This run uses the IHP SG13G2 PDK with a modified .lib file. The gates' delay, capacitance and power values were changed, so the results differ from those of the original IHP SG13G2. The other PDK files (.lef, .gds, wire RC) are unchanged.

<file path="config.mk">
export PLATFORM = ihp-sg13g2
export DESIGN_NAME = regfile_alu_sequencer
export DESIGN_NICKNAME = d
export VERILOG_FILES = /design/src/rtl/regfile_alu_sequencer.sv
export SDC_FILE = /design/constraint.sdc
export NUM_CORES = 1
export LEC_CHECK = 0
export ABC_CLOCK_PERIOD_IN_PS = 3070
export BUFFER_PORTS_ARGS = -buffer_cell sg13g2_buf_2
export CAP_MARGIN = 20
export CORE_UTILIZATION = 45
export DETAILED_ROUTE_END_ITERATION = 10
export LIB_FILES = /design/modified/sg13g2_stdcell_typ_1p20V_25C.lib
export PLACE_DENSITY = 0.73
export SYNTH_ARGS = -nofsm -noshare
export SYNTH_HDL_FRONTEND = slang
export SYNTH_SLANG_ARGS = --single-unit
</file>
<file path="constraint.sdc">
create_clock -name clk -period 3.07 [get_ports clk]
set_input_delay 0.4605 -clock clk [delete_from_list [all_inputs] [get_ports clk]]
set_output_delay 0.4605 -clock clk [all_outputs]
set_load 0.1 [all_outputs]
</file>
<file path="src/rtl/regfile_alu_sequencer.sv">
// Four-phase instruction sequencer for the 8x8 register file:
// IDLE (accept) -> READ (sample operands) -> EXEC (compute) -> WRITE (commit).
// Owns the register file write port and keeps the last written addr/data pair
// on it, so the file's addr-match bypass always returns the stored value.
module regfile_alu_sequencer #(
    parameter int DATA_W = 8,
    parameter int ADDR_W = 3
) (
    input  logic              clk,
    input  logic              reset,
    input  logic              instr_valid,
    output logic              instr_ready,
    input  logic [2:0]        instr_op,
    input  logic [ADDR_W-1:0] instr_rd,
    input  logic [ADDR_W-1:0] instr_rs0,
    input  logic [ADDR_W-1:0] instr_rs1,
    input  logic [DATA_W-1:0] instr_imm,
    output logic [ADDR_W-1:0] rf_read_addr0,
    output logic [ADDR_W-1:0] rf_read_addr1,
    input  logic [DATA_W-1:0] rf_read_data0,
    input  logic [DATA_W-1:0] rf_read_data1,
    output logic [ADDR_W-1:0] rf_write_addr,
    output logic [DATA_W-1:0] rf_write_data,
    output logic              rf_write_enable,
    output logic              result_valid,
    output logic [DATA_W-1:0] result_data,
    output logic              carry,
    output logic              busy
);

    localparam logic [2:0] OP_ADD  = 3'd0;
    localparam logic [2:0] OP_SUB  = 3'd1;
    localparam logic [2:0] OP_AND  = 3'd2;
    localparam logic [2:0] OP_OR   = 3'd3;
    localparam logic [2:0] OP_XOR  = 3'd4;
    localparam logic [2:0] OP_LDI  = 3'd5;
    localparam logic [2:0] OP_ADDI = 3'd6;
    localparam logic [2:0] OP_CMP  = 3'd7;

    typedef enum logic [1:0] {IDLE, READ, EXEC, WRITE} state_t;

    // Latched instruction fields (sources go straight into the read-address regs)
    typedef struct packed {
        logic [2:0]        op;
        logic [ADDR_W-1:0] rd;
        logic [DATA_W-1:0] imm;
    } instr_t;

    state_t            state, state_nxt;
    instr_t            instr_q;
    logic [DATA_W-1:0] a_q, b_q;
    logic [DATA_W:0]   alu_res;   // {carry/borrow, result}
    logic              accept;
    logic              writes;

    assign instr_ready = (state == IDLE);
    assign busy        = (state != IDLE);
    assign accept      = instr_valid && instr_ready;
    assign writes      = (instr_q.op != OP_CMP);

    // State register
    always_ff @(posedge clk or posedge reset) begin
        if (reset) state <= IDLE;
        else       state <= state_nxt;
    end

    // Next state: one step per edge once an instruction is taken
    always_comb begin
        state_nxt = state;
        case (state)
            IDLE:    if (instr_valid) state_nxt = READ;
            READ:    state_nxt = EXEC;
            EXEC:    state_nxt = WRITE;
            WRITE:   state_nxt = IDLE;
            default: state_nxt = IDLE;
        endcase
    end

    // Latch the instruction and present its source addresses for the READ cycle
    always_ff @(posedge clk or posedge reset) begin
        if (reset) begin
            instr_q       <= '0;
            rf_read_addr0 <= '0;
            rf_read_addr1 <= '0;
        end else if (accept) begin
            instr_q       <= '{op: instr_op, rd: instr_rd, imm: instr_imm};
            rf_read_addr0 <= instr_rs0;
            rf_read_addr1 <= instr_rs1;
        end
    end

    // Capture the combinational read data at the end of READ
    always_ff @(posedge clk or posedge reset) begin
        if (reset) begin
            a_q <= '0;
            b_q <= '0;
        end else if (state == READ) begin
            a_q <= rf_read_data0;
            b_q <= rf_read_data1;
        end
    end

    // ALU; the 9-bit subtract leaves the borrow in the top bit
    always_comb begin
        alu_res = '0;
        case (instr_q.op)
            OP_ADD:  alu_res = {1'b0, a_q} + {1'b0, b_q};
            OP_SUB:  alu_res = {1'b0, a_q} - {1'b0, b_q};
            OP_AND:  alu_res = {1'b0, a_q & b_q};
            OP_OR:   alu_res = {1'b0, a_q | b_q};
            OP_XOR:  alu_res = {1'b0, a_q ^ b_q};
            OP_LDI:  alu_res = {1'b0, instr_q.imm};
            OP_ADDI: alu_res = {1'b0, a_q} + {1'b0, instr_q.imm};
            OP_CMP:  alu_res = {1'b0, a_q} - {1'b0, b_q};
            default: alu_res = '0;
        endcase
    end

    // Result and write port; the addr/data pair only moves for writing ops
    always_ff @(posedge clk or posedge reset) begin
        if (reset) begin
            result_valid    <= 1'b0;
            rf_write_enable <= 1'b0;
            result_data     <= '0;
            carry           <= 1'b0;
            rf_write_addr   <= '0;
            rf_write_data   <= '0;
        end else begin
            result_valid    <= (state == EXEC);
            rf_write_enable <= (state == EXEC) && writes;
            if (state == EXEC) begin
                result_data <= alu_res[DATA_W-1:0];
                carry       <= alu_res[DATA_W];
                if (writes) begin
                    rf_write_addr <= instr_q.rd;
                    rf_write_data <= alu_res[DATA_W-1:0];
                end
            end
        end
    end

endmodule

</file>
<file path="ihp-sg13g2_excerpts/config.mk">
# Excerpt of ihp-sg13g2/config.mk
# A value set with ?= is a default, which the design's own settings replace.
export DONT_USE_CELLS += \
sg13g2_lgcp_1 \
sg13g2_sighold \
sg13g2_slgcp_1 \
sg13g2_dfrbp_2
export MIN_ROUTING_LAYER    ?= Metal2
export MAX_ROUTING_LAYER    ?= Metal5
</file>
<file path="ihp-sg13g2_excerpts/tech.lef">
# Excerpt of ihp-sg13g2/lef/sg13g2_tech.lef
LAYER Metal1
  TYPE ROUTING ;
  DIRECTION HORIZONTAL ;
  PITCH 0.42 ;
  WIDTH 0.16 ;
END Metal1
LAYER Metal2
  TYPE ROUTING ;
  DIRECTION VERTICAL ;
  PITCH 0.48 ;
  WIDTH 0.20 ;
END Metal2
LAYER Metal3
  TYPE ROUTING ;
  DIRECTION HORIZONTAL ;
  PITCH 0.42 ;
  WIDTH 0.20 ;
END Metal3
LAYER Metal4
  TYPE ROUTING ;
  DIRECTION VERTICAL ;
  PITCH 0.48 ;
  WIDTH 0.20 ;
END Metal4
LAYER Metal5
  TYPE ROUTING ;
  DIRECTION HORIZONTAL ;
  PITCH 0.42 ;
  WIDTH 0.20 ;
END Metal5
# Excerpt of ihp-sg13g2/lef/sg13g2_stdcell.lef
SITE CoreSite
  CLASS CORE ;
  SIZE 0.48 BY 3.78 ;
END CoreSite
</file>
<file path="ihp-sg13g2_excerpts/setRC.tcl">
# Excerpt of ihp-sg13g2/setRC.tcl
# Resistance in kohm and capacitance in pF, per um of wire. Final timing uses extracted values instead.
set_layer_rc -layer Metal2 -resistance 2.53519E-03 -capacitance 1.69121E-04
set_layer_rc -layer Metal3 -resistance 1.54329E-03 -capacitance 1.82832E-04
set_layer_rc -layer Metal4 -resistance 6.31424E-04 -capacitance 1.66454E-04
set_layer_rc -layer Metal5 -resistance 6.84051E-04 -capacitance 8.57431E-05
set_wire_rc -signal -resistance 2.07259E-03 -capacitance 1.73072E-04
set_wire_rc -clock -resistance 2.48603E-03 -capacitance 1.44812E-04
</file>
<file path="ihp-sg13g2_excerpts/modified/cells.lib">
/* modified .lib (not the original values) */
/* Excerpt of the modified library that the flow read. It holds, for a selection of cell families,
   the type with the most total area after synthesis of the first run. It also covers part of the
   worst setup path after synthesis of the first run. Delay tables are given for some arcs of that
   path, cut to the rows and columns near its slews and loads. Where several tables fit an arc's
   edges, the slowest sets its delay; tables that set no delay on this path are left out. The other
   tables are samples, cut to their first index points. Other cells, attributes and tables are
   omitted. */
/* /design/modified/sg13g2_stdcell_typ_1p20V_25C.lib (modified) */
library (sg13g2_stdcell_typ_1p20V_25C) {
  delay_model : table_lookup;
  capacitive_load_unit (1,pf);
  leakage_power_unit : "1pW";
  time_unit : "1ns";
  voltage_unit : "1V";
  nom_voltage : 1.2;
  power_lut_template (POWER_7x7ds1) {
    variable_1 : input_transition_time;
    variable_2 : total_output_net_capacitance;
  }
  lu_table_template (TIMING_DELAY_7x7ds1) {
    variable_1 : input_net_transition;
    variable_2 : total_output_net_capacitance;
  }
  power_lut_template (passive_POWER_7x1ds1) {
    variable_1 : input_transition_time;
  }
  cell (sg13g2_a22oi_1) {
    area : 10.8486;
    cell_leakage_power : 106.926;
    pin (Y) {
      direction : "output";
      function : "!((A1*A2)+(B1*B2))";
      timing () {
        related_pin : "A1";
        timing_sense : negative_unate;
        timing_type : combinational;
        cell_rise (TIMING_DELAY_7x7ds1) {
          index_1 ("0.0186, 0.0966, 0.174");
          index_2 ("0.001, 0.0234, 0.039");
          values ( \
            "0.0621866, 0.213382, 0.317102", \
            "0.0943322, 0.251684, 0.355833", \
            "0.113448, 0.283566, 0.388646" \
          );
        }
      }
    }
    pin (A1) {
      direction : "input";
      capacitance : 0.00338293;
    }
    pin (A2) {
      direction : "input";
      capacitance : 0.0033743;
    }
    pin (B1) {
      direction : "input";
      capacitance : 0.00331128;
    }
    pin (B2) {
      direction : "input";
      capacitance : 0.00328678;
    }
  }
  cell (sg13g2_and4_1) {
    area : 14.5152;
    cell_leakage_power : 83.5499;
    pin (X) {
      direction : "output";
      function : "(A*B*C*D)";
      timing () {
        related_pin : "A";
        timing_sense : positive_unate;
        timing_type : combinational;
        cell_rise (TIMING_DELAY_7x7ds1) {
          index_1 ("0.0186, 0.0966, 0.174");
          index_2 ("0.001, 0.0234");
          values ( \
            "0.190018, 0.328405", \
            "0.240246, 0.37978", \
            "0.28127, 0.422335" \
          );
        }
      }
    }
    pin (A) {
      direction : "input";
      capacitance : 0.00213279;
    }
    pin (B) {
      direction : "input";
      capacitance : 0.00224621;
    }
    pin (C) {
      direction : "input";
      capacitance : 0.00224207;
    }
    pin (D) {
      direction : "input";
      capacitance : 0.00224924;
    }
  }
  cell (sg13g2_buf_1) {
    area : 7.2576;
    cell_leakage_power : 73.9124;
    pin (X) {
      direction : "output";
      function : "A";
      timing () {
        related_pin : "A";
        timing_sense : positive_unate;
        timing_type : combinational;
        cell_rise (TIMING_DELAY_7x7ds1) {
          index_1 ("0.0966, 0.174");
          index_2 ("0.0234, 0.039, 0.0648");
          values ( \
            "0.201458, 0.260381, 0.357332", \
            "0.230552, 0.289363, 0.386477" \
          );
        }
      }
    }
    pin (A) {
      direction : "input";
      capacitance : 0.00185598;
    }
  }
  cell (sg13g2_dfrbpq_1) {
    area : 48.9888;
    cell_leakage_power : 382.887;
    pin (Q) {
      direction : "output";
      function : "IQ";
      timing () {
        related_pin : "CLK";
        timing_sense : non_unate;
        timing_type : rising_edge;
        cell_rise (TIMING_DELAY_7x7ds1) {
          index_1 ("0.0186, 0.0966");
          index_2 ("0.001, 0.0234");
          values ( \
            "0.201642, 0.285807", \
            "0.250109, 0.335016" \
          );
        }
      }
    }
    pin (CLK) {
      direction : "input";
      capacitance : 0.00218805;
      internal_power () {
        rise_power (passive_POWER_7x1ds1) {
          index_1 ("0.0186, 0.0966, 0.174");
          values ( \
            "0.0150236, 0.0144983, 0.0145342" \
          );
        }
      }
    }
    pin (D) {
      direction : "input";
      capacitance : 0.0011215;
    }
    pin (RESET_B) {
      direction : "input";
      capacitance : 0.00401846;
    }
    ff (IQ,IQN) {
      clear : "RESET_B'";
      clocked_on : "CLK";
      next_state : "D";
    }
  }
  cell (sg13g2_inv_1) {
    area : 5.4432;
    cell_leakage_power : 71.1936;
    pin (Y) {
      direction : "output";
      function : "!(A)";
      timing () {
        related_pin : "A";
        timing_sense : negative_unate;
        timing_type : combinational;
        cell_fall (TIMING_DELAY_7x7ds1) {
          index_1 ("0.6408, 1.263");
          index_2 ("0.039, 0.0648, 0.108");
          values ( \
            "0.568774, 0.732278, 0.952768", \
            "0.789021, 1.01388, 1.31327" \
          );
        }
      }
    }
    pin (A) {
      direction : "input";
      capacitance : 0.00286745;
    }
  }
  cell (sg13g2_mux2_1) {
    area : 18.144;
    cell_leakage_power : 266.046;
    pin (X) {
      direction : "output";
      function : "(!S*A0)+(S*A1)";
      timing () {
        related_pin : "S";
        timing_sense : negative_unate;
        timing_type : combinational;
        when : "(A0 * !A1)";
        cell_fall (TIMING_DELAY_7x7ds1) {
          index_1 ("0.3294, 0.6408");
          index_2 ("0.001, 0.0234");
          values ( \
            "0.19469, 0.252094", \
            "0.233523, 0.290947" \
          );
        }
      }
      internal_power () {
        related_pin : "S";
        rise_power (POWER_7x7ds1) {
          index_1 ("0.0186, 0.0966");
          index_2 ("0.001, 0.0234, 0.039");
          values ( \
            "0.00907677, 0.00945737, 0.00948487", \
            "0.00898543, 0.00934673, 0.00940513" \
          );
        }
      }
    }
    pin (A0) {
      direction : "input";
      capacitance : 0.00319763;
    }
    pin (A1) {
      direction : "input";
      capacitance : 0.0033173;
    }
    pin (S) {
      direction : "input";
      capacitance : 0.00580786;
    }
  }
  cell (sg13g2_nand2_1) {
    area : 7.2576;
    cell_leakage_power : 90.9951;
    pin (Y) {
      direction : "output";
      function : "!(A*B)";
      timing () {
        related_pin : "B";
        timing_sense : negative_unate;
        timing_type : combinational;
        cell_rise (TIMING_DELAY_7x7ds1) {
          index_1 ("0.3294, 0.6408, 1.263, 2.5074");
          index_2 ("0.001, 0.0234, 0.039");
          values ( \
            "0.0857329, 0.226798, 0.289683", \
            "0.108381, 0.307473, 0.391984", \
            "0.133746, 0.41204, 0.533104", \
            "0.158016, 0.541265, 0.713446" \
          );
        }
      }
    }
    pin (A) {
      direction : "input";
      capacitance : 0.00216445;
    }
    pin (B) {
      direction : "input";
      capacitance : 0.00223359;
    }
  }
  cell (sg13g2_nor2_1) {
    area : 7.2576;
    cell_leakage_power : 72.9727;
    pin (Y) {
      direction : "output";
      function : "!(A+B)";
      timing () {
        related_pin : "A";
        timing_sense : negative_unate;
        timing_type : combinational;
        cell_rise (TIMING_DELAY_7x7ds1) {
          index_1 ("0.0186, 0.0966");
          index_2 ("0.001, 0.0234, 0.039");
          values ( \
            "0.0432063, 0.178105, 0.270577", \
            "0.0675789, 0.210161, 0.302945" \
          );
        }
      }
    }
    pin (A) {
      direction : "input";
      capacitance : 0.00334475;
    }
    pin (B) {
      direction : "input";
      capacitance : 0.00321097;
    }
  }
  cell (sg13g2_o21ai_1) {
    area : 9.072;
    cell_leakage_power : 73.4512;
    pin (Y) {
      direction : "output";
      function : "!((A1+A2)*B1)";
      timing () {
        related_pin : "A1";
        timing_sense : negative_unate;
        timing_type : combinational;
        cell_rise (TIMING_DELAY_7x7ds1) {
          index_1 ("0.0186, 0.0966, 0.174");
          index_2 ("0.001, 0.0234");
          values ( \
            "0.100931, 0.337677", \
            "0.143976, 0.386608", \
            "0.171965, 0.428485" \
          );
        }
      }
      internal_power () {
        related_pin : "B1";
        rise_power (POWER_7x7ds1) {
          index_1 ("0.0186, 0.0966, 0.174");
          index_2 ("0.001, 0.0234");
          values ( \
            "0.00138091, 0.00179967", \
            "0.00125586, 0.00160722", \
            "0.00137676, 0.00148926" \
          );
        }
      }
    }
    pin (A1) {
      direction : "input";
      capacitance : 0.0028321;
    }
    pin (A2) {
      direction : "input";
      capacitance : 0.0028061;
    }
    pin (B1) {
      direction : "input";
      capacitance : 0.00269609;
    }
  }
  cell (sg13g2_or2_1) {
    area : 9.072;
    cell_leakage_power : 68.937;
    pin (X) {
      direction : "output";
      function : "(A+B)";
      timing () {
        related_pin : "A";
        timing_sense : positive_unate;
        timing_type : combinational;
        cell_rise (TIMING_DELAY_7x7ds1) {
          index_1 ("0.0186, 0.0966");
          index_2 ("0.039, 0.0648, 0.108");
          values ( \
            "0.253634, 0.363318, 0.546222", \
            "0.311376, 0.420961, 0.603949" \
          );
        }
      }
    }
    pin (A) {
      direction : "input";
      capacitance : 0.00271563;
    }
    pin (B) {
      direction : "input";
      capacitance : 0.00252683;
    }
  }
  cell (sg13g2_xnor2_1) {
    area : 14.5152;
    cell_leakage_power : 157.761;
    pin (Y) {
      direction : "output";
      function : "!(A^B)";
      timing () {
        related_pin : "A";
        timing_sense : non_unate;
        timing_type : combinational;
        cell_rise (TIMING_DELAY_7x7ds1) {
          index_1 ("0.0186, 0.0966, 0.174");
          index_2 ("0.001, 0.0234, 0.039");
          values ( \
            "0.0527642, 0.180823, 0.268057", \
            "0.0794797, 0.212026, 0.299613", \
            "0.0960758, 0.238976, 0.32732" \
          );
        }
      }
    }
    pin (A) {
      direction : "input";
      capacitance : 0.00640884;
    }
    pin (B) {
      direction : "input";
      capacitance : 0.00580067;
    }
  }
}
</file>
The following results are with the modified .lib, not the original.
After elaboration in Yosys (flattened, before gate mapping)
Cells that the tools add are included.
{"block": "op_classes", "add_sub_neg": 3, "n_eq_ne": 12, "muxes": 3, "bitwise": 3, "n_reduce_logical": 7}
{"cell": "$pmux W9 S7", "n": 1}
{"cell": "$add A8 B8 Y9", "n": 2}
{"cell": "$eq A3 B3 Y1 const B", "n": 4}
{"cell": "$sub A8 B8 Y9", "n": 1}
{"cell": "$and A8 B8 Y8", "n": 1}
{"cell": "$or A8 B8 Y8", "n": 1}
{"cell": "$pmux W2 S4", "n": 1}
{"cell": "$xor A8 B8 Y8", "n": 1}
{"cell": "$eq A3 B2 Y1 const B", "n": 2}
{"cell": "$eq A2 B2 Y1 const B", "n": 2}
{"cell": "$eq A3 B1 Y1 const B", "n": 1}
{"cell": "$logic_not A3 Y1", "n": 1}
{"cell": "$ne A3 B3 Y1 const B", "n": 1}
{"cell": "$eq A2 B1 Y1 const B", "n": 1}
{"cell": "$logic_and A1 B1 Y1", "n": 2}
{"cell": "$logic_not A2 Y1", "n": 1}
{"cell": "$mux W2", "n": 1}
{"cell": "$ne A2 B2 Y1 const B", "n": 1}
{"cell": "$reduce_and A2 Y1", "n": 1}
{"cell": "$reduce_bool A2 Y1", "n": 1}
{"cell": "$reduce_or A2 Y1", "n": 1}
{"block": "totals", "ff_bits": 60, "word_cells": 42}

Depth between registers and ports, before layout
Gate-level depths: netlist of the first run.
{"block": "depth", "depth_word": 3, "mapped_depth": 14}

Worst setup path before layout of the first run
No wires, ideal clock.
{"block": "synth_path", "path_type": "reg-to-reg", "start": "register state[1]", "end": "register rf_read_addr0[0]", "setup_time_ns": 0.161, "arrival_ns": 2.399, "t_required_ns": 2.909, "setup_slack_ns": 0.510, "path_stages_with_launch": 6, "n_path_buf": 1, "synth_period_minus_slack_ns": 2.560, "path_cell_list": "dfrbpq_1 -> or2_1 -> inv_1 -> nand2_1 -> buf_1 -> mux2_1"}
{"block": "synth_between", "elab_chain_cells": 2}
{"item": "from (decl)", "line": "49", "rtl": "state_t state, state_nxt;"}
{"item": "from (signal assigned)", "line": "64", "rtl": "else state <= state_nxt;"}
{"item": "$logic_not A2 Y1", "line": "56", "rtl": "assign instr_ready = (state == IDLE);"}
{"item": "via instr_ready", "line": "12", "rtl": "output logic instr_ready,"}
{"item": "$logic_and A1 B1 Y1", "line": "58", "rtl": "assign accept = instr_valid && instr_ready;"}
{"item": "to (signal assigned)", "line": "87", "rtl": "rf_read_addr0 <= instr_rs0;"}
{"item": "to (decl)", "line": "18", "rtl": "output logic [ADDR_W-1:0] rf_read_addr0,"}
The timed path passes the listed nets, and every way through them passes these cells.
A chain may end at the register's enable or synchronous reset.

Worst setup path after layout of the first run
{"block": "layout_path", "start": "register instr_q[12] in the netlist's numbering", "end": "register rf_write_data[6]"}
{"block": "layout_between", "elab_chain_cells": 3, "word_cells_on_any_way": 12}
{"item": "from (decl)", "line": "50", "rtl": "instr_t instr_q;"}
{"item": "from (signal assigned)", "line": "86", "rtl": "instr_q <= '{op: instr_op, rd: instr_rd, imm: instr_imm};"}
{"item": "$eq A3 B3 Y1 / $eq A3 B1 Y1 (equally long branches)", "line": "106", "rtl": "case (instr_q.op)"}
{"item": "$reduce_or A2 Y1 (no line)"}
{"item": "$pmux W9 S7", "line": "106"}
{"item": "to (signal assigned)", "line": "136", "rtl": "rf_write_data <= alu_res[DATA_W-1:0];"}
{"item": "to (decl)", "line": "23", "rtl": "output logic [DATA_W-1:0] rf_write_data,"}
Parallel ways exist; a longest one is shown, timed or not.

The excerpt's cells in the synthesized netlist of the first run
{"cell": "dfrbpq_1", "n": 60, "area_um2": 2939.3}
{"cell": "mux2_1", "n": 42, "area_um2": 762.0}
{"cell": "o21ai_1", "n": 60, "area_um2": 544.3}
{"cell": "xnor2_1", "n": 17, "area_um2": 246.8}
{"cell": "nand2_1", "n": 29, "area_um2": 210.5}
{"cell": "nor2_1", "n": 24, "area_um2": 174.2}
{"cell": "buf_1", "n": 22, "area_um2": 159.7}
{"cell": "a22oi_1", "n": 13, "area_um2": 141.0}
{"cell": "inv_1", "n": 16, "area_um2": 87.1}
{"cell": "or2_1", "n": 7, "area_um2": 63.5}
{"cell": "and4_1", "n": 2, "area_um2": 29.0}
{"cell": "other types (24)", "n": 110, "area_um2": 1322.7}
{"cell": "total", "n": 402, "area_um2": 6680.1}

Worst setup path after synthesis of the first run, arc by arc
No wires, ideal clock.
{"block": "synth_path_start", "path_type": "reg-to-reg", "launch_clk_at_ns": 0.0000}
{"cell": "dfrbpq_1", "pins": "CLK to Q", "edge_in_out": "rise to rise", "input_slew_ns": 0.0000, "load_cap_pF": 0.0117, "arc_delay_ns": 0.2301}
{"cell": "or2_1", "pins": "A to X", "edge_in_out": "rise to rise", "input_slew_ns": 0.0750, "load_cap_pF": 0.1029, "arc_delay_ns": 0.5664}
{"cell": "inv_1", "pins": "A to Y", "edge_in_out": "rise to fall", "input_slew_ns": 0.6462, "load_cap_pF": 0.1022, "arc_delay_ns": 0.9259}
{"cell": "nand2_1", "pins": "B to Y", "edge_in_out": "fall to rise", "input_slew_ns": 0.6978, "load_cap_pF": 0.0038, "arc_delay_ns": 0.1361}
{"cell": "buf_1", "pins": "A to X", "edge_in_out": "rise to rise", "input_slew_ns": 0.1252, "load_cap_pF": 0.0586, "arc_delay_ns": 0.3448}
{"cell": "mux2_1", "pins": "S to X", "edge_in_out": "rise to fall", "input_slew_ns": 0.3320, "load_cap_pF": 0.0011, "arc_delay_ns": 0.1954}
{"block": "synth_capture", "arrival_ns": 2.3988, "t_required_ns": 2.9087, "setup_slack_ns": 0.5099}

The following results are with the modified .lib, not the original.
==> impl_summary.txt, run 1 <==
----------------------------------------------------
[Outcome]
  Status ... finished with violations
  Violations in the final reports ... fanout limit

[Run]
  Max capacitance violation total ... 0

[CTS]
  CTS sink cnt ... 60
  Post-CTS Setup Inserts ... 0
  Root buffer cell ... buf_4
  Total of cells resized after clock tree synthesis ... 0
  Hold-fix buffers at CTS ... 0
  Clock slew seen by the registers of the worst setup and hold paths ... 40 ps
  Latest clock arrival within the worst-skew pair ... between 400 and 500 ps
  Buffer depth of the longest clock path ... 2
  Depth of the CTS H-tree ... 4
  Clock buffer count from CTS ... 17
  TritonCTS clock tree ... built

[Synth]
  Share of synthesized area occupied by flip-flops and latches ... 44.0%
  Share of the synthesized netlist area taken by xor and xnor gates ... between 4 and 5%
  Fraction of post-synthesis cell area in the top cell type by area ... 44.0%
  Area fraction in compound gates after synthesis ... 15.1%
  Share of cell area taken by muxes after synthesis ... approximately 11%
  Syn Std Cell Area ... 6680 um^2
  Commonest cells in the synthesized netlist ... 60 x dfrbpq_1, 60 x o21ai_1, 42 x mux2_1
  Number of different library cells in the post-synthesis netlist ... 35
  Most used DFF post-synth ... dfrbpq_1
  Mean instance size in the synthesized netlist ... between 15 and 20 um^2
  Post-synthesis cell count ... about 400
  Combinational family with the most area after synthesis ... simple AND/OR/NAND/NOR gates
  Synth area leader ... dfrbpq_1
  Post-Synthesis Net Count ... around 440
  Post-synthesis register bit count ... 60
  Basic-gate share of the synthesized area counting and, or, nand and nor cells ... between 15 and 20%
  Warnings, synthesis ... 1
  Synth top area cells ... dfrbpq_1 44%, mux2_1 11%, o21ai_1 8.1%, xnor2_1 3.7%, nand2_1 3.2%

[Timing]
  Count of endpoints failing hold in the final timing report ... 0
  Least-Margin Pin Slew ... 419 ps
  Post-route clock period utilization ... about 89%
  Final slew viol count ... 0
  Worst slew margin ... ~83%
  Fin Clk Skew ... roughly 10 ps
  Unrepaired setup endpoints after global routing ... no
  Sum Neg Setup Slack ... 0 ps
  Number of max-fanout violations in the final report ... 1
  Number of failing setup endpoints in the final timing report ... 0
  F_max ... roughly 0.37 GHz
  Final period demand of the worst path ... approximately 2700 ps
  Setup slack of the critical path after layout ... approximately 340 ps

[Floorplanning]
  Tap cells ... 0
  DIE AREA ... 24600 um^2
  Number of I/O pins ... 69
  DIE HEIGHT ... between 150 and 200 um
  Die width ... 157 um
  Core area ... 14200 um^2
  Number of standard-cell rows in the floorplan ... 31
  Effective utilization at floorplan ... between 40 and 50%

[Setup path]
  Critical R2R Capture ... rf_write_data[6]
  Worst reg-to-reg path cell count ... 11
  Chain of cells forming the critical path ... buf_1 -> or2_1 -> o21ai_1 -> a221oi_1 -> a21oi_1 -> nor3_2 -> nor4_1 -> nor4_2 -> or3_1 -> nand4_1 -> mux2_1
  FF-to-FF setup slack ... about 340 ps
  Critical Path Source Type ... register
  Max Fanout on Critical Path ... 8
  Start-to-end type of the worst setup path ... register to register
  Critical Path Sink Type ... register
  Critical R2R Launch ... instr_q[12]
  Worst path arrival time ... between 3000 and 4000 ps
  Worst-path cell with the longest stage delay ... dfrbpq_1
  Peak per-stage delay on the critical path ... 320 ps
  Critical path data required time ... 3360 ps

[Route]
  Final antenna-violating net count ... 0
  Total wirelength of the detailed-routed design ... about 12 mm
  Per-cell via count in the routed design ... around 6.4
  Number of iterations in the first detailed-routing pass ... 4
  Post-DR wirelength/cell ... about 25 um
  Post-detailed-route DRC marker count ... 0
  Via count ... ~3100
  Iteration-0 DRC Markers ... between 150 and 200

[Cells and area]
  Antenna diode count ... 0
  Fin nets ... between 500 and 600
  Fraction of layout instances using a drive strength above 1 ... 20.5%
  Number of fill cells ... 805
  Area used by multi-input combinational logic ... approximately 3100 um^2
  Layout overhead on the synthesized area ... 12.4%
  Area taken by flip-flops and latches ... 2940 um^2
  Share of the core filled with cells in the final layout ... between 50% and 60%

[Placement]
  Placer congestion estimate ... ~0.52
  HPWL Detailed ... ~9.8 mm
  Buffers on Ports ... 68
  Pre-CTS worst setup slack ... 385 ps

[Hold path]
  Worst Hold Depth ... 3
  Destination of the worst hold path ... a_q[6]
  Hold path startpoint ... rf_read_data0[6]
  Worst hold path class ... input pin to register

[Global route]
  Gr usage total ... between 7 and 8%
  Wire length of the first global-routing pass ... approximately 20 mm
  Grt total ovfl ... 0
  Maximum number of pins on one net before global-route repair ... 17
  Number of global-route vias before repair ... ~3200
  Number of antenna violations at the first check in global routing ... 0

----------------------------------------------------
[logic make-up after synthesis]
group / count (synthesis)
AO/OA/AOI/OAI: 101
XOR/XNOR: 19
buffers and inverters: 60
flip-flops: 60
multiplexers: 42
AND/OR/NAND/NOR: 120
[critical path, delay by kind of cell, from the launching register on]
| family | cells | cell delay, ps |
|---|---|---|
| buf+inv | 1 | 230 |
| flops | 1 | 320 |
| mux | 1 | 130 |
| simple gates | 6 | 1300 |
| compound gates | 3 | 610 |
[routing by layer]
layer | GRT usage (%) | routed length, um | up-vias
Metal5 | 0 | 0 | -
Metal2 | 17.3 | 6140 | 1391
Metal3 | 11.9 | 5770 | 89
Metal4 | 0.148 | 447 | 0
Metal1 | - | - | 1613
[registers in the layout (all words and copies together) (netlist names)]
register,cells
result_valid,1
rf_read_addr1,3
rf_write_enable,1
instr_q,14
b_q,8
rf_read_addr0,3
state,2
a_q,8
result_data,8
carry,1
rf_write_data,8
rf_write_addr,3
[cells in the final DEF (no fill, tap or decap), drive strengths merged]
cell,instances
buf,127
o21ai,60
dfrbpq,60
mux2,42
nand2,29
nor2,24
inv,18
xnor2,17
a21oi,15
nor3,14
a22oi,13
a21o,8
nor2b,8
or2,7
nand2b,7
nand3,6
nand3b,5
a221oi,5
nor4,5
or3,4
nand4,4
and2,3
xor2,2
and4,2
or4,1
and3,1
[per-stage QoR]
| step | hold slack, ps | cells | cell area, um^2 |
|---|---|---|---|
| global placement | 336 | 466 | 7080 |
| CTS | 206 | 487 | 7510 |
| detailed placement | 341 | 466 | 7080 |
| floorplan | 316 | 402 | 6680 |
| global route | 164 | 487 | 7510 |
| finish | 225 | 487 | 7510 |
[worst max path at each step]
stage | start | end | slack, ps | cells after the start
2_1_floorplan | state[1] | rf_read_addr0[0] | 510 | 5
4_1_cts | instr_q[12] | rf_write_data[6] | 370 | 11
3_3_place_gp | instr_q[11] | rf_write_data[6] | 540 | 12
3_5_place_dp | instr_q[12] | rf_write_data[6] | 380 | 11
6_report | instr_q[12] | rf_write_data[6] | 340 | 11
5_1_grt | instr_q[12] | rf_write_data[6] | 120 | 11
[area by class of cell]
| type | instances | area share, % |
|---|---|---|
| inverter | 18 | 1.35 |
| multi-input combinational | 282 | 41.8 |
| clock buffer | 21 | 5.70 |
| timing repair buffer | 106 | 11.9 |
| sequential | 60 | 39.2 |
Power of run 1 is left out: the tool's default activity adds up to more than one toggle a clock period on the data nets, which glitch-free logic cannot reach.
==> run 2, diff against run 1 <==
--- a/config.mk
+++ b/config.mk
@@ -8,6 +8,7 @@
 export ABC_CLOCK_PERIOD_IN_PS = 3070
 export BUFFER_PORTS_ARGS = -buffer_cell sg13g2_buf_2
 export CAP_MARGIN = 20
+export CORE_ASPECT_RATIO = 0.5
 export CORE_UTILIZATION = 45
 export DETAILED_ROUTE_END_ITERATION = 10
 export LIB_FILES = /design/modified/sg13g2_stdcell_typ_1p20V_25C.lib
==> constraint.sdc (replaced) <==
create_clock -name clk -period 3.07 [get_ports clk]
set_input_delay 0.7675 -clock clk [delete_from_list [all_inputs] [get_ports clk]]
set_output_delay 0.7675 -clock clk [all_outputs]
set_load 0.1 [all_outputs]
The following results are with the modified .lib, not the original.
==> run 2 against run 1 <==
  * The flow still finishes with violations (fanout limit)
  * Maximum frequency increased by 0.46%
  * Sequential share of layout area fell by 1.9 points
  * Die area increased by 2.1%
  * Wire length up 1.8%
  * Hold slack better by 130 ps
  * Cell count up 0.62%
  * Design area is 5.0% higher
  * Worst setup slack improved by 12 ps
  * Global-route usage decreased by 0.15 points
  * Clock skew decreased by 2.8 ps
  * Largest cell class unchanged
  * Highest routed layer unchanged
==> impl_summary.txt, run 2 (synthesized netlist as in run 1, its figures left out) <==
----------------------------------------------------
[Setup path]
  Worst path arrival time ... approximately 3000 ps
  Peak per-stage delay on the critical path ... roughly 340 ps
  Worst reg-to-reg path cell count ... 11
  Chain of cells forming the critical path ... buf_1 -> or2_1 -> o21ai_1 -> a221oi_1 -> a21oi_1 -> nor3_2 -> nor4_1 -> nor4_2 -> or3_1 -> nand4_1 -> mux2_1
  Max Fanout on Critical Path ... 8
  Worst-path cell with the longest stage delay ... nor4_2
  Start-to-end type of the worst setup path ... register to register
  Critical path data required time ... ~3300 ps
  Critical Path Sink Type ... register
  Critical Path Source Type ... register

[Floorplanning]
  Number of standard-cell rows in the floorplan ... 22
  DIE AREA ... between 20000 and 30000 um^2
  DIE HEIGHT ... ~120 um
  Die width ... slightly above 200 um
  Number of I/O pins ... a little under 70
  Effective utilization at floorplan ... 46.7%
  Tap cells ... 0
  Core area ... approximately 14000 um^2

[CTS]
  Clock slew seen by the registers of the worst setup and hold paths ... 40 ps
  TritonCTS clock tree ... built
  Latest clock arrival within the worst-skew pair ... 380 ps
  Depth of the CTS H-tree ... 4
  Hold-fix buffers at CTS ... 0
  CTS sink cnt ... 60
  Root buffer cell ... buf_8
  Clock buffer count from CTS ... 17
  Post-CTS Setup Inserts ... 0
  Buffer depth of the longest clock path ... 2
  Total of cells resized after clock tree synthesis ... 0

[Timing]
  Number of failing setup endpoints in the final timing report ... 0
  Sum Neg Setup Slack ... 0 ps
  Post-route clock period utilization ... approximately nine tenths
  Worst slew margin ... roughly 84%
  Fin Clk Skew ... just over 7 ps
  Number of max-fanout violations in the final report ... 1
  Unrepaired setup endpoints after global routing ... no
  Least-Margin Pin Slew ... around 410 ps
  Final slew viol count ... 0
  F_max ... 0.368 GHz
  Count of endpoints failing hold in the final timing report ... 0
  Final period demand of the worst path ... approximately 2700 ps

[Hold path]
  Worst Hold Depth ... 1
  Worst hold path class ... register to register

[Global route]
  Grt total ovfl ... 0
  Maximum number of pins on one net before global-route repair ... 17
  Wire length of the first global-routing pass ... ~20 mm
  Number of antenna violations at the first check in global routing ... 0
  Number of global-route vias before repair ... about 3200
  Gr usage total ... under 10%

[Outcome]
  Violations in the final reports ... fanout limit
  Status ... finished with violations

[Run]
  Max capacitance violation total ... 0

[Route]
  Final antenna-violating net count ... 0
  Total wirelength of the detailed-routed design ... 12.6 mm
  Post-detailed-route DRC marker count ... 0
  Iteration-0 DRC Markers ... 150
  Post-DR wirelength/cell ... 25.7 um
  Via count ... between 2000 and 3000
  Number of iterations in the first detailed-routing pass ... 4
  Per-cell via count in the routed design ... around 6.1

[Cells and area]
  Register bank with the most flops ... instr_q
  Max reg flops ... 14
  Layout overhead on the synthesized area ... 18.0%
  Fin nets ... 527
  Antenna diode count ... 0
  Top library cells by usage in the layout, fill and taps aside ... 73 x buf_2, 60 x o21ai_1, 60 x dfrbpq_1
  Commonest non-fill, non-tap cell in the layout ... buf_2
  Fraction of layout instances using a drive strength above 1 ... 20.2%

[Placement]
  Placer congestion estimate ... ~0.53
  Buffers on Ports ... 68
  HPWL Detailed ... around 9.9 mm

----------------------------------------------------
run 2: final cells by class:
type / count / area, um^2
multi-input cells: 282 / 3140
flip-flops and latches: 60 / 2940
fillers: 780 / 6410
clock buffers: 21 / 786
repair buffers: 109 / 916
inverters: 18 / 102
run 2: final timing paths:
kind	startpoint	end	slack, ps
setup / recovery	instr_q[12]	result_data[6]	360
hold / removal	state[0]	state[0]	350
setup reg to reg	instr_q[12]	result_data[6]	360
hold reg to reg	state[0]	state[0]	350
max in group asynchronous	reset	a_q[2]	1430
min in group asynchronous	reset	result_data[6]	940
run 2: worst max-delay path: cells and delay by family, from the launching register on:
kind	cells	cell delay [ps]
compound gates	3	540
buf+inv	1	250
flops	1	310
mux	1	120
simple gates	6	1350
run 2: routing by layer:
layer | global-route usage (%) | routed length (um) | vias to the layer above
Metal1 | - | - | 1612
Metal2 | 15.0 | 5660 | 1303
Metal3 | 13.3 | 6670 | 56
Metal4 | 0 | 249 | 0
Metal5 | 0 | 0 | -
run 2: through the flow:
stage	hold slack, ps	setup WS, ps	area (um^2)	util (%)	cells
final	351	355	7880	55.2	490
after global placement	336	504	7100	49.7	469
after floorplan	316	510	6680	-	402
after detailed placement	338	405	7100	49.7	469
after global routing	368	113	7880	55.2	490
after CTS	352	377	7880	55.2	490
Power of run 2 is left out for the same reason.
